[src/rtl/harness_pkg.sv]
// harness_pkg: command codes, decoder states and word geometry shared by the harness
package harness_pkg;
  localparam logic [7:0] CMD_DUMP    = 8'h68;
  localparam logic [7:0] CMD_QUIT    = 8'h69;
  localparam logic [7:0] CMD_RST_ON  = 8'h6A;
  localparam logic [7:0] CMD_RST_OFF = 8'h6B;
  localparam logic [7:0] CMD_STEP    = 8'h6C;
  localparam logic [7:0] CMD_LOAD    = 8'h6D;
  localparam int WORD_BYTES = 4;
  typedef enum logic [2:0] {IDLE, LOAD, STEP, DUMP, HALT} state_t;
endpackage

[src/rtl/harness_cmd_decoder_if.sv]
// harness_cmd_decoder_if: host byte link, command stream in and response stream out
interface harness_cmd_decoder_if;
  logic [7:0] in_data;
  logic in_valid;
  logic in_ready;
  logic [7:0] out_data;
  logic out_valid;
  logic out_ready;
  modport master(output in_data, in_valid, out_ready, input in_ready, out_data, out_valid);
  modport slave(input in_data, in_valid, out_ready, output in_ready, out_data, out_valid);
endinterface

[src/rtl/harness_tx_serializer.sv]
// harness_tx_serializer: snapshots the dut output bus and streams it LSB byte first
module harness_tx_serializer
  import harness_pkg::*;
#(
  parameter int OUTPUT_WORDS = 1
) (
  input  logic clk,
  input  logic rst,
  input  logic start,
  input  logic [OUTPUT_WORDS*32-1:0] snapshot,
  output logic busy,
  output logic [7:0] out_data,
  output logic out_valid,
  input  logic out_ready
);
  localparam int NB = OUTPUT_WORDS * WORD_BYTES;
  localparam int IW = $clog2(NB + 1);
  logic [OUTPUT_WORDS*32-1:0] sr;
  logic [IW-1:0] idx;
  logic last;
  assign last = idx == IW'(NB - 1);
  assign out_data = sr[7:0];
  assign busy = out_valid && !(out_ready && last);
  always_ff @(posedge clk) begin
    if (rst) begin
      sr <= '0;
      idx <= '0;
      out_valid <= 1'b0;
    end else if (start) begin
      sr <= snapshot;
      idx <= '0;
      out_valid <= 1'b1;
    end else if (out_valid && out_ready) begin
      sr <= sr >> 8;
      idx <= idx + 1'b1;
      out_valid <= !last;
    end
  end
endmodule

[src/rtl/harness_cmd_decoder.sv]
// harness_cmd_decoder: decodes host commands into dut reset, clock enable, input load and output dump
module harness_cmd_decoder
  import harness_pkg::*;
#(
  parameter int INPUT_BYTES  = 4,
  parameter int OUTPUT_WORDS = 1,
  parameter int STEP_CYCLES  = 3
) (
  input  logic clk,
  input  logic rst,
  harness_cmd_decoder_if.slave host,
  output logic [INPUT_BYTES*8-1:0] dut_data_in,
  input  logic [OUTPUT_WORDS*32-1:0] dut_data_out,
  output logic dut_rst,
  output logic dut_clk_en,
  output logic halted,
  output logic err
);
  localparam int IS = INPUT_BYTES * 8;
  localparam int BW = $clog2(INPUT_BYTES + 1);
  localparam int SW = $clog2(STEP_CYCLES + 1);
  state_t state;
  logic [IS-1:0] shadow, shadow_n;
  logic [BW-1:0] bcnt;
  logic [SW-1:0] scnt;
  logic acc, start, busy;
  assign host.in_ready = state == IDLE || state == LOAD || state == HALT;
  assign acc = host.in_valid && host.in_ready;
  assign start = acc && state == IDLE && host.in_data == CMD_DUMP;
  assign shadow_n = (shadow >> 8) | (IS'(host.in_data) << (IS - 8));
  harness_tx_serializer #(.OUTPUT_WORDS(OUTPUT_WORDS)) u_tx (
    .clk(clk),
    .rst(rst),
    .start(start),
    .snapshot(dut_data_out),
    .busy(busy),
    .out_data(host.out_data),
    .out_valid(host.out_valid),
    .out_ready(host.out_ready)
  );
  always_ff @(posedge clk) begin
    if (rst) begin
      state <= IDLE;
      shadow <= '0;
      bcnt <= '0;
      scnt <= '0;
      dut_data_in <= '0;
      dut_rst <= 1'b1;
      dut_clk_en <= 1'b0;
      halted <= 1'b0;
      err <= 1'b0;
    end else begin
      case (state)
        IDLE: if (acc) begin
          case (host.in_data)
            CMD_DUMP: state <= DUMP;
            CMD_QUIT: begin
              state <= HALT;
              halted <= 1'b1;
            end
            CMD_RST_ON: dut_rst <= 1'b1;
            CMD_RST_OFF: dut_rst <= 1'b0;
            CMD_STEP: begin
              state <= STEP;
              scnt <= SW'(STEP_CYCLES);
              dut_clk_en <= 1'b1;
            end
            CMD_LOAD: begin
              state <= LOAD;
              bcnt <= '0;
            end
            default: begin
              state <= HALT;
              err <= 1'b1;
              halted <= 1'b1;
            end
          endcase
        end
        LOAD: if (acc) begin
          shadow <= shadow_n;
          bcnt <= bcnt + 1'b1;
          if (bcnt == BW'(INPUT_BYTES - 1)) begin
            dut_data_in <= shadow_n;
            state <= IDLE;
          end
        end
        STEP: if (scnt == SW'(1)) begin
          dut_clk_en <= 1'b0;
          state <= IDLE;
        end else scnt <= scnt - 1'b1;
        DUMP: if (!busy) state <= IDLE;
        default: ;
      endcase
    end
  end
endmodule

[src/flat_wrapper.sv]
// flat-port wrapper written by rule: the top's interface ports become plain ports
module harness_cmd_decoder_flat import harness_pkg::*;
#(
  parameter int INPUT_BYTES  = 4,
  parameter int OUTPUT_WORDS = 1,
  parameter int STEP_CYCLES  = 3
)
  (clk, rst, dut_data_in, dut_data_out, dut_rst, dut_clk_en, halted, err, host_in_data, host_in_valid, host_out_ready, host_in_ready, host_out_data, host_out_valid);
  harness_cmd_decoder_if host_i ();
  input  logic clk;
  input  logic rst;
  output logic [INPUT_BYTES*8-1:0] dut_data_in;
  input  logic [OUTPUT_WORDS*32-1:0] dut_data_out;
  output logic dut_rst;
  output logic dut_clk_en;
  output logic halted;
  output logic err;
  input wire logic [$bits(host_i.in_data)-1:0] host_in_data;
  input wire logic [$bits(host_i.in_valid)-1:0] host_in_valid;
  input wire logic [$bits(host_i.out_ready)-1:0] host_out_ready;
  output wire logic [$bits(host_i.in_ready)-1:0] host_in_ready;
  output wire logic [$bits(host_i.out_data)-1:0] host_out_data;
  output wire logic [$bits(host_i.out_valid)-1:0] host_out_valid;
  assign host_i.in_data = host_in_data;
  assign host_i.in_valid = host_in_valid;
  assign host_i.out_ready = host_out_ready;
  assign host_in_ready = host_i.in_ready;
  assign host_out_data = host_i.out_data;
  assign host_out_valid = host_i.out_valid;
  harness_cmd_decoder #(.INPUT_BYTES(INPUT_BYTES), .OUTPUT_WORDS(OUTPUT_WORDS), .STEP_CYCLES(STEP_CYCLES)) u_core (.clk(clk), .rst(rst), .host(host_i), .dut_data_in(dut_data_in), .dut_data_out(dut_data_out), .dut_rst(dut_rst), .dut_clk_en(dut_clk_en), .halted(halted), .err(err));
endmodule
[config.mk]
export PLATFORM = asap7
export DESIGN_NAME = harness_cmd_decoder_flat
export DESIGN_NICKNAME = d
export VERILOG_FILES = /design/src/rtl/harness_pkg.sv /design/src/rtl/harness_cmd_decoder_if.sv /design/src/rtl/harness_tx_serializer.sv /design/src/rtl/harness_cmd_decoder.sv /design/src/flat_wrapper.sv
export SDC_FILE = /design/constraint.sdc
export NUM_CORES = 1
export LEC_CHECK = 0
export BUFFER_PORTS_ARGS = -buffer_cell BUFx2_ASAP7_75t_R
export CORE_ASPECT_RATIO = 0.75
export CORE_MARGIN = 1.2
export CORE_UTILIZATION = 53
export CORNER = TC
export CTS_BUF_LIST = BUFx4_ASAP7_75t_R
export DETAILED_ROUTE_END_ITERATION = 7
export PLACE_DENSITY = 0.8
export RECOVER_POWER = 50
export SYNTH_ARGS = -nofsm -noshare
export SYNTH_HDL_FRONTEND = slang
export SYNTH_HIERARCHICAL = 1
export SYNTH_MINIMUM_KEEP_SIZE = 0
export SYNTH_SLANG_ARGS = --single-unit
[constraint.sdc]
# times in ps, capacitances in fF
create_clock -name clk -period 324 [get_ports clk]
set_input_delay 64.8 -clock clk [delete_from_list [all_inputs] [get_ports clk]]
set_output_delay 64.8 -clock clk [all_outputs]
set_load 1 [all_outputs]
==> results.json, run 1 <==
{
  "cts_inserted_buffers": 9,
  "synth-simple-area-share_pct": 17.92,
  "clk_pin_slew_ps": 32,
  "min_period_ps": 296.6,
  "p_per_area_nw_per_um2": 8060,
  "min_path_type": "primary input to register",
  "maxClockFrequency_mhz": 3372,
  "synth_seq_cells": 104,
  "n_antenna_cell": 0,
  "area_delta_synth_final_pct": 10.67,
  "yosys.area.top_type": "DFFHQNx1",
  "drive_above_1_share_pct": 41.44,
  "overflow": 0,
  "crit_fanout": 18,
  "io_pins": 90,
  "placed_area_um2": 79.62,
  "clock_latency_ps": 67,
  "yosysUniqueCellTypes": 35,
  "period_share_pct": 91.54,
  "vias": 4919,
  "grt_usage_pct": 8.325,
  "dr_wl_m3_um": 607,
  "die_h_um": 12.59,
  "synthTopCellsByArea": "DFFHQNx1 (41%), AO211x2 (7.6%), INVx1 (5.1%)",
  "setup-violations-final": 0,
  "slew_viol_final": 0,
  "synth_comb_area_leader": "compound AO/OA/AOI/OAI gates",
  "synthCells": 534,
  "root_buffer": "BUFx4",
  "cts_tree": "built",
  "ys_seq_area_share_pct": 41.33,
  "dieArea_um2": 201.3,
  "tightest_slew_ps": 149.9,
  "htreeDepth": 3,
  "synth_area_per_cell_um2": 0.1374,
  "top_layer_used": "M5",
  "synth_compound_area_share_pct": 28.07,
  "finalHoldViolations": 0,
  "post-dp-hpwl_um": 993.1,
  "synth_fa_ha_area_share_pct": 0,
  "fin_skew_ps": 5.024,
  "vias_per_cell": 7.160,
  "dr.pass1.iters": 3,
  "final_nets": 652,
  "crit_path_start_kind": "register",
  "drv_cap": 0,
  "yosys_warnings": 34,
  "initial_core_util_pct": 54.41,
  "core_area_um2": 134.9,
  "design_area_um2": 81.21,
  "synthesis.nets": 578,
  "synth_xor_area_share_pct": 0.2186,
  "rsz0062_at_grt": "false",
  "grt_max_degree": 36,
  "clockBufferDepth": 2,
  "synth_top_area_share_pct": 41.33,
  "cts_setup_buffers": 0,
  "cts_resized": 0,
  "die_width_um": 15.99,
  "end_kind": "register",
  "wl_m4_um": 130,
  "wirelength_m2_um": 585,
  "crit_arrival_ps": 350,
  "port-buffer-count": 89,
  "drc": 0,
  "hold_buffers": 0,
  "grt_pass1_wl_um": 2246,
  "globalplace.congestion": 0.5400,
  "run_status": "finished, final reports clean",
  "cts.sinks": 104,
  "final_antenna_net_count": 0,
  "synth_area_um2": 73.38,
  "setup-tns-final_ps": 0,
  "drtIter0Drc": 117,
  "leakage_nw": 78.52,
  "required_ps": 377,
  "wl_per_cell_um": 1.996,
  "first_global_vias": 4687,
  "ir_drop_mv": 3.386,
  "slew_headroom_pct": 53.14,
  "num_rows": 37,
  "routed_wl_um": 1371,
  "criticalPathCategory": "register to register"
}
-- layer usage --
layer	track usage, %	vias up
M1	-	1976
M2	20.19	2613
M3	15.09	272
M4	3.157	58
M5	2.371	0
M6	0	0
M7	0	-
-- stage by stage --
stage	instances	hold WS (ps)	setup slack, ps	util [%]	power (W)
floorplan	534	50.96	3.405	-	0.0004586
global placement	671	52.15	-4.542	59.04	0.0004739
detailed placement	671	52.42	-6.870	59.04	0.0004747
CTS	687	29.44	30.00	60.35	0.0006578
global route	687	26.59	15.41	60.22	0.0006699
finish	687	31.43	27.42	60.22	0.0006546
-- path summary, 6_finish.rpt --
| check | to | cells past startpoint | from | slack (ps) |
|---|---|---|---|---|
| worst min-delay path | u_core/u_tx/sr[1] | 3 | dut_data_out[1] | 31 |
| worst max-delay path | u_core/u_tx/sr[22] | 8 | u_core/state[0] | 27 |
| worst max register to register | u_core/u_tx/sr[22] | 8 | u_core/state[0] | 27 |
| worst min register to register | u_core/dut_data_in[31] | 1 | u_core/dut_data_in[31] | 52 |
-- layout make-up --
cell class	instances	area, um^2
Fill cell	649	53.65
Multi-Input combinational cell	289	33.85
Sequential cell	104	30.33
Timing Repair Buffer	114	8.967
Inverter	90	4.141
Tap cell	74	2.158
Clock buffer	10	1.021
Clock inverter	6	0.7436
-- Yosys cell counts (all sizes together) --
cell type	instances
NAND2	17
AO21	31
AOI22	24
DFFHQN	104
OR4	29
BUF	51
AOI21	29
AND2	12
OA211	16
OA21	17
AO31	2
AO211	24
OR2	27
NOR2	4
XOR2	1
AND3	10
INV	90
OR3	6
AO32	1
OAI21	6
AND5	1
AND4	26
AOI211	2
AO222	1
OR5	3
-- registers in the layout, summed over array words and instances (netlist names) --
register,count
u_core/dut_data_in,32
u_core/u_tx/sr,32
u_core/shadow,24
u_core/bcnt,3
u_core/state,3
u_core/u_tx/idx,3
u_core/scnt,2
u_core/dut_clk_en,1
u_core/dut_rst,1
u_core/err,1
u_core/halted,1
u_core/u_tx/out_valid,1
-- critical path, cell delays in order, from the launching register on --
cell and delay [ps]:
DFFHQNx1 60, NAND2x1 25, OR2x2 29, OR4x1 21, INVx2 19, INVx2 36, BUFx6f 34, OR2x2 22
AND4x2 34
-- cell families (layout without fill, tap and decap cells) --
group	count (synthesis)	after routing
XOR/XNOR	1	1
AND/OR/NAND/NOR	135	135
AO/OA/AOI/OAI	153	153
flip-flops	104	104
buffers and inverters	141	220
-- power breakdown --
group / leakage (nW) / switching, W / internal [W] / total [W]
Combinational: 53.9 / 0.0000380 / 0.0000264 / 0.0000644
Sequential: 22.8 / 0.00000532 / 0.000388 / 0.000393
Clock: 1.82 / 0.000131 / 0.0000657 / 0.000197
-- cells in the final DEF, fill, tap and decap left out --
| cell | synthesis | final |
|---|---|---|
| DFFHQNx1 | 104 | 104 |
| AND4x2 | 16 | 16 |
| AO222x2 | 1 | 1 |
| AO32x1 | 1 | 1 |
| INVx5 | 0 | 2 |
| BUFx6f | 8 | 6 |
| OR4x1 | 29 | 29 |
| AND5x1 | 1 | 1 |
| AND2x2 | 11 | 12 |
| BUFx2 | 32 | 93 |
| INVx11 | 1 | 1 |
| OAI21x1 | 6 | 6 |
| BUFx4 | 0 | 10 |
| AOI22x1 | 24 | 24 |
| NAND2x2 | 2 | 2 |
| AO31x2 | 2 | 2 |
| OR2x2 | 27 | 27 |
| NAND2x1 | 15 | 15 |
| AO211x2 | 24 | 24 |
| AND3x2 | 1 | 1 |
| BUFx3 | 7 | 15 |
| OR5x1 | 3 | 3 |
| NOR2x1 | 4 | 4 |
| OR3x1 | 6 | 6 |
| AND4x1 | 10 | 10 |
| INVx3 | 0 | 1 |
| OA211x2 | 16 | 16 |
| AO21x1 | 31 | 31 |
| INVx4 | 0 | 1 |
| INVx1 | 86 | 85 |
| AOI21x1 | 29 | 29 |
| CKINVDCx5p33 | 0 | 1 |
| AOI211x1 | 2 | 2 |
| OA21x2 | 17 | 17 |
| INVx2 | 3 | 5 |
| AND3x1 | 9 | 9 |
| XOR2x2 | 1 | 1 |
Power figures use the tool's default switching activity.
==> run 2, diff against run 1 <==
--- a/config.mk
+++ b/config.mk
@@ -5,6 +5,7 @@
 export SDC_FILE = /design/constraint.sdc
 export NUM_CORES = 1
 export LEC_CHECK = 0
+export ABC_AREA = 1
 export BUFFER_PORTS_ARGS = -buffer_cell BUFx2_ASAP7_75t_R
 export CORE_ASPECT_RATIO = 0.75
 export CORE_MARGIN = 1.2
@@ -12,7 +13,7 @@
 export CORNER = TC
 export CTS_BUF_LIST = BUFx4_ASAP7_75t_R
 export DETAILED_ROUTE_END_ITERATION = 7
-export PLACE_DENSITY = 0.8
+export PLACE_DENSITY = 0.79
 export RECOVER_POWER = 50
 export SYNTH_ARGS = -nofsm -noshare
 export SYNTH_HDL_FRONTEND = slang
==> run 2 against run 1 <==
Compared with the run above: core utilization increased by 0.51 points; flip-flop and latch count unchanged; power decreased by 3.9%; count of clock-buffer cells in the layout unchanged; sequential share of layout area decreased by 0.76 points; critical path depth decreased by 4; fmax decreased by 1.6%; clock power about the same; global-route usage decreased by 0.32 points; sequential power decreased by 4%.
==> results.json, run 2 <==
{
  "p_per_area_nw_per_um2": 7592,
  "cp_num_buf_inv": 2,
  "end_kind": "primary output",
  "wirelength_m2_um": 551,
  "period_share_pct": 93.06,
  "min_path_type": "primary input to register",
  "grt_max_degree": 55,
  "crit_arrival_ps": 237,
  "reg_top3": "u_core/dut_data_in (32), u_core/u_tx/sr (32), u_core/shadow (24)",
  "first_global_vias": 4717,
  "synth_area_um2": 75.19,
  "root_buffer": "BUFx4",
  "leakage_nw": 77.66,
  "placed_area_um2": 81.49,
  "drv_cap": 0,
  "setup-tns-final_ps": 0,
  "synthTopCellsByArea": "DFFHQNx1 (40%), AOI21x1 (15%), NAND2x1 (6.9%)",
  "ir_drop_mv": 3.516,
  "crit_fanout": 6,
  "final_antenna_net_count": 0,
  "worstRegToRegCells": 7,
  "required_ps": 259,
  "fin_skew_ps": 5.525,
  "drive_above_1_share_pct": 26.03,
  "yosys-top-cells-count": "DFFHQNx1 (104), AOI21x1 (95), INVx1 (79), NAND2x1 (59), NOR2x1 (49)",
  "post-dp-hpwl_um": 982.4,
  "die_h_um": 12.72,
  "yosys.area.top_type": "DFFHQNx1",
  "clockBufferDepth": 2,
  "drc": 0,
  "slew_headroom_pct": 57.23,
  "cts_inserted_buffers": 9,
  "cts_tree": "built",
  "fin_ws_ps": 22.48,
  "routed_wl_um": 1289,
  "port-buffer-count": 89,
  "globalplace.congestion": 0.5363,
  "n_antenna_cell": 0,
  "rr_startpoint": "u_core/state[1]",
  "design_area_um2": 82.89,
  "cts_setup_buffers": 0,
  "initial_core_util_pct": 55.09,
  "wl_m4_um": 128,
  "clk_pin_slew_ps": 31,
  "synth.most_common_cell": "DFFHQNx1",
  "timing.rr.end": "u_core/dut_data_in[27]",
  "die_width_um": 16.15,
  "holdPathStages": 3,
  "vias_per_cell": 6.550,
  "cts_resized": 0,
  "criticalPathCategory": "register to primary output",
  "hold_buffers": 0,
  "area_delta_synth_final_pct": 10.24,
  "min-delay-start": "dut_data_out[26]",
  "crit_path_max_incr_delay_ps": 61,
  "crit_path_start_kind": "register",
  "critical-path-top-delay-family": "flip-flops",
  "synth_top_area_share_pct": 40.33,
  "grt_pass1_wl_um": 2186,
  "wl_per_cell_um": 1.773,
  "fillers": 709,
  "run_status": "finished, final reports clean",
  "synthesis.nets": 616,
  "rrSetupSlack_ps": 27,
  "min_period_ps": 301.5,
  "num_rows": 37,
  "cp_slowest_cell": "DFFHQNx1",
  "drtIter0Drc": 66,
  "layout_common_cells": "DFFHQNx1 (104), AOI21x1 (95), BUFx2 (92)",
  "ys_async_sr_fraction_pct": 0,
  "ys.flop_type": "DFFHQNx1",
  "dr_wl_m3_um": 560,
  "setup-violations-final": 0,
  "tightest_slew_ps": 136.9,
  "core_area_um2": 136.5,
  "layout_commonest_cell": "DFFHQNx1",
  "overflow": 0,
  "vias": 4762,
  "dieArea_um2": 205.4,
  "final_nets": 692,
  "synth_area_per_cell_um2": 0.1314,
  "ys_seq_area_share_pct": 40.33,
  "final_cells": 727,
  "grt_usage_pct": 8.007,
  "finalHoldViolations": 0,
  "dr.pass1.iters": 3,
  "synthCells": 572,
  "crit_top_cell": "BUFx2",
  "rsz0062_at_grt": "false",
  "io_pins": 90,
  "yosys_warnings": 34,
  "hold_end": "u_core/u_tx/sr[26]",
  "yosysUniqueCellTypes": 30,
  "clock_latency_ps": 68,
  "maxClockFrequency_mhz": 3317,
  "path_cells": "BUFx2 -> AND2x4 -> AO21x1 -> BUFx2",
  "dp.cells": 711,
  "cts.sinks": 104,
  "pre_cts_slack_ps": 18.38,
  "synth_seq_cells": 104,
  "htreeDepth": 3,
  "slew_viol_final": 0
}
## run 2: cell families after synthesis
family | count (synthesis) | share of synthesized area, %
buf+inv | 126 | 10.61
simple gates | 158 | 20.52
xor+xnor | 1 | 0.2133
flops | 104 | 40.33
compound gates | 183 | 28.33
## run 2: metal layers
| layer | part of all wire [%] | track usage, % | vias up |
|---|---|---|---|
| M4 | 9.9 | 3.466 | 59 |
| M3 | 43 | 14.01 | 235 |
| M6 | 0 | 0 | 0 |
| M5 | 3.7 | 2.421 | 0 |
| M7 | 0 | 0 | - |
| M1 | - | - | 1975 |
| M2 | 43 | 19.63 | 2493 |
## run 2: power by group
part           internal [W]  total [W]  switching, W
Combinational     0.0000199  0.0000522     0.0000323
Sequential         0.000378   0.000379    0.00000103
Clock             0.0000659   0.000198      0.000132
Total              0.000464   0.000629      0.000165
## run 2: metrics by stage
| step | hold WS [ps] | util (%) | total power, W |
|---|---|---|---|
| 2_1_floorplan | 50.48 | - | 0.0004332 |
| 3_3_place_gp | 51.98 | 59.71 | 0.0004488 |
| 3_5_place_dp | 52.41 | 59.71 | 0.0004493 |
| 4_1_cts | 12.59 | 60.85 | 0.0006334 |
| 5_1_grt | 9.933 | 60.73 | 0.0006456 |
| 6_report | 15.01 | 60.73 | 0.0006293 |
## run 2: how the worst max path moves through the flow
| stage | to | cells after the start | slack, ps | from |
|---|---|---|---|---|
| CTS | host_in_ready | 4 | 25 | u_core/state[1] |
| global placement | u_core/u_tx/sr[23] | 9 | 23 | host_in_data[7] |
| floorplan | u_core/u_tx/sr[10] | 10 | 43 | u_core/state[0] |
| detailed placement | u_core/u_tx/sr[23] | 9 | 18 | host_in_data[7] |
| finish | host_in_ready | 4 | 22 | u_core/state[1] |
| global route | host_in_ready | 4 | 11 | u_core/state[1] |
## run 2: worst register-to-register path: cells and delay by family (launching register included)
family,cells,stage delay [ps]
buf+inv,2,80
compound gates,2,60
simple gates,3,81
flops,1,61
## run 2: layout make-up
| class | instances | area, um^2 | area share (%) |
|---|---|---|---|
| multi-input combinational | 342 | 36.79 | 44.38 |
| sequential | 104 | 30.33 | 36.59 |
| timing repair buffer | 105 | 8.136 | 9.815 |
| inverter | 86 | 3.922 | 4.732 |
| tap | 74 | 2.158 | 2.603 |
| clock buffer | 10 | 1.021 | 1.231 |
| clock inverter | 6 | 0.5395 | 0.6508 |
==> run 3, diff against run 2 <==
--- a/config.mk
+++ b/config.mk
@@ -15,6 +15,8 @@
 export DETAILED_ROUTE_END_ITERATION = 7
 export PLACE_DENSITY = 0.79
 export RECOVER_POWER = 50
+export REMOVE_ABC_BUFFERS = 1
+export SKIP_CTS_REPAIR_TIMING = 1
 export SYNTH_ARGS = -nofsm -noshare
 export SYNTH_HDL_FRONTEND = slang
 export SYNTH_HIERARCHICAL = 1
==> run 3 against run 2 <==
Compared with the run above: largest cell class unchanged; final area is 0.67% higher; flip-flop and latch count did not move; die area unchanged; critical endpoint unchanged; register-to-register slack worse by 3 ps; count of clock-buffer cells in the layout shrank 1; clock power increased by 6%; worst hold slack worse by 1.3 ps; fmax down 0.51%.
==> results.json, run 3 (synthesis gave the netlist of run 2 again) <==
{
  "rsz0062_at_grt": "false",
  "dr.pass1.iters": 4,
  "timing.hold.ws_ps": 13.69,
  "crit_arrival_ps": 238,
  "end_kind": "primary output",
  "report.power.total_w": 0.0006405,
  "routed_wl_um": 1268,
  "vias": 4828,
  "overflow": 0,
  "die_width_um": 16.15,
  "crit_fanout": 6,
  "cts_tree": "built",
  "required_ps": 259,
  "p_per_area_nw_per_um2": 7676,
  "area_delta_synth_final_pct": 10.98,
  "io_pins": 90,
  "drive_above_1_share_pct": 26.11,
  "die_h_um": 12.72,
  "leakage_nw": 77.57,
  "grt_usage_pct": 7.773,
  "pre_cts_slack_ps": 16.43,
  "wl_m4_um": 87,
  "clk_pin_slew_ps": 33,
  "period_share_pct": 93.54,
  "dr_wl_m3_um": 599,
  "slew_headroom_pct": 54.36,
  "cts_inserted_buffers": 9,
  "initial_core_util_pct": 55.09,
  "grt_max_degree": 55,
  "finalHoldViolations": 0,
  "layout_common_cells": "DFFHQNx1 (104), AOI21x1 (95), BUFx2 (92)",
  "cts.sinks": 104,
  "wl_per_cell_um": 1.749,
  "port-buffer-count": 89,
  "tightest_slew_ps": 146.0,
  "min_path_type": "primary input to register",
  "slew_viol_final": 0,
  "fin_skew_ps": 5.041,
  "run_status": "finished, final reports clean",
  "clock_latency_ps": 69,
  "post-dp-hpwl_um": 941.9,
  "ir_drop_mv": 2.923,
  "first_global_vias": 4712,
  "drc": 0,
  "clockBufferDepth": 2,
  "num_rows": 37,
  "crit_path_start_kind": "register",
  "htreeDepth": 3,
  "dieArea_um2": 205.4,
  "min_period_ps": 303.1,
  "core_area_um2": 136.5,
  "drv_cap": 0,
  "final_antenna_net_count": 0,
  "maxClockFrequency_mhz": 3300,
  "grt_pass1_wl_um": 2126,
  "vias_per_cell": 6.659,
  "fin_ws_ps": 20.95,
  "drtIter0Drc": 78,
  "final_nets": 690,
  "layout_commonest_cell": "DFFHQNx1",
  "criticalPathCategory": "register to primary output",
  "root_buffer": "BUFx4",
  "n_antenna_cell": 0,
  "wirelength_m2_um": 510,
  "reg_top3": "u_core/dut_data_in (32), u_core/u_tx/sr (32), u_core/shadow (24)",
  "setup-violations-final": 0,
  "globalplace.congestion": 0.5644
}
==> run 3: cell types whose count changed in the layout (fill, tap and decap cells not counted), sizes merged <==
cell and change:
CKINVDC +3, INV -2, BUF -3
==> run 3: layer usage <==
layer  global-route usage, %  share of wire [%]
M7                         0                  0
M6                         0                  0
M5                     3.393                5.5
M4                     2.254                6.9
M3                     14.82                 47
M2                     17.68                 40
==> run 3: area by class of cell <==
| type | instances | area [um^2] |
|---|---|---|
| fillers | 747 | 53.04 |
| clock buffers | 9 | 0.9185 |
| clock inverters | 7 | 1.400 |
| flip-flops and latches | 104 | 30.33 |
| inverters | 86 | 3.907 |
| well taps | 74 | 2.158 |
| repair buffers | 103 | 7.902 |
| multi-input cells | 342 | 36.83 |
==> run 3: path summary, 6_finish.rpt <==
check / start / end / cells past startpoint / slack, ps
worst max-delay path: u_core/state[1] / host_in_ready / 4 / 21
worst min register to register: u_core/shadow[23] / u_core/shadow[23] / 1 / 51
worst max register to register: u_core/state[1] / u_core/dut_data_in[8] / 7 / 24
worst min-delay path: dut_data_out[28] / u_core/u_tx/sr[28] / 3 / 14
==> run 3: power breakdown <==
group / internal (W) / switching (W) / total, W
sequential: 0.000378 / 0.00000105 / 0.000379
clock: 0.0000655 / 0.000144 / 0.000210
combinational: 0.0000193 / 0.0000320 / 0.0000513
total: 0.000463 / 0.000177 / 0.000641
==> run 3: through the flow <==
step	setup TNS, ps	utilization [%]	instance area, um^2	cells
floorplan	-9330	-	71.15	532
global placement	0	59.53	81.25	709
detailed placement	0	59.53	81.25	709
CTS	0	61.23	83.57	725
global route	0	61.14	83.44	725
finish	0	61.14	83.44	725
==> run 3: worst max-delay path: stages, from the launching register on <==
cell	delay, ps
DFFHQNx1	62
BUFx2	35
AND2x4	28
AO21x1	23
BUFx2	20
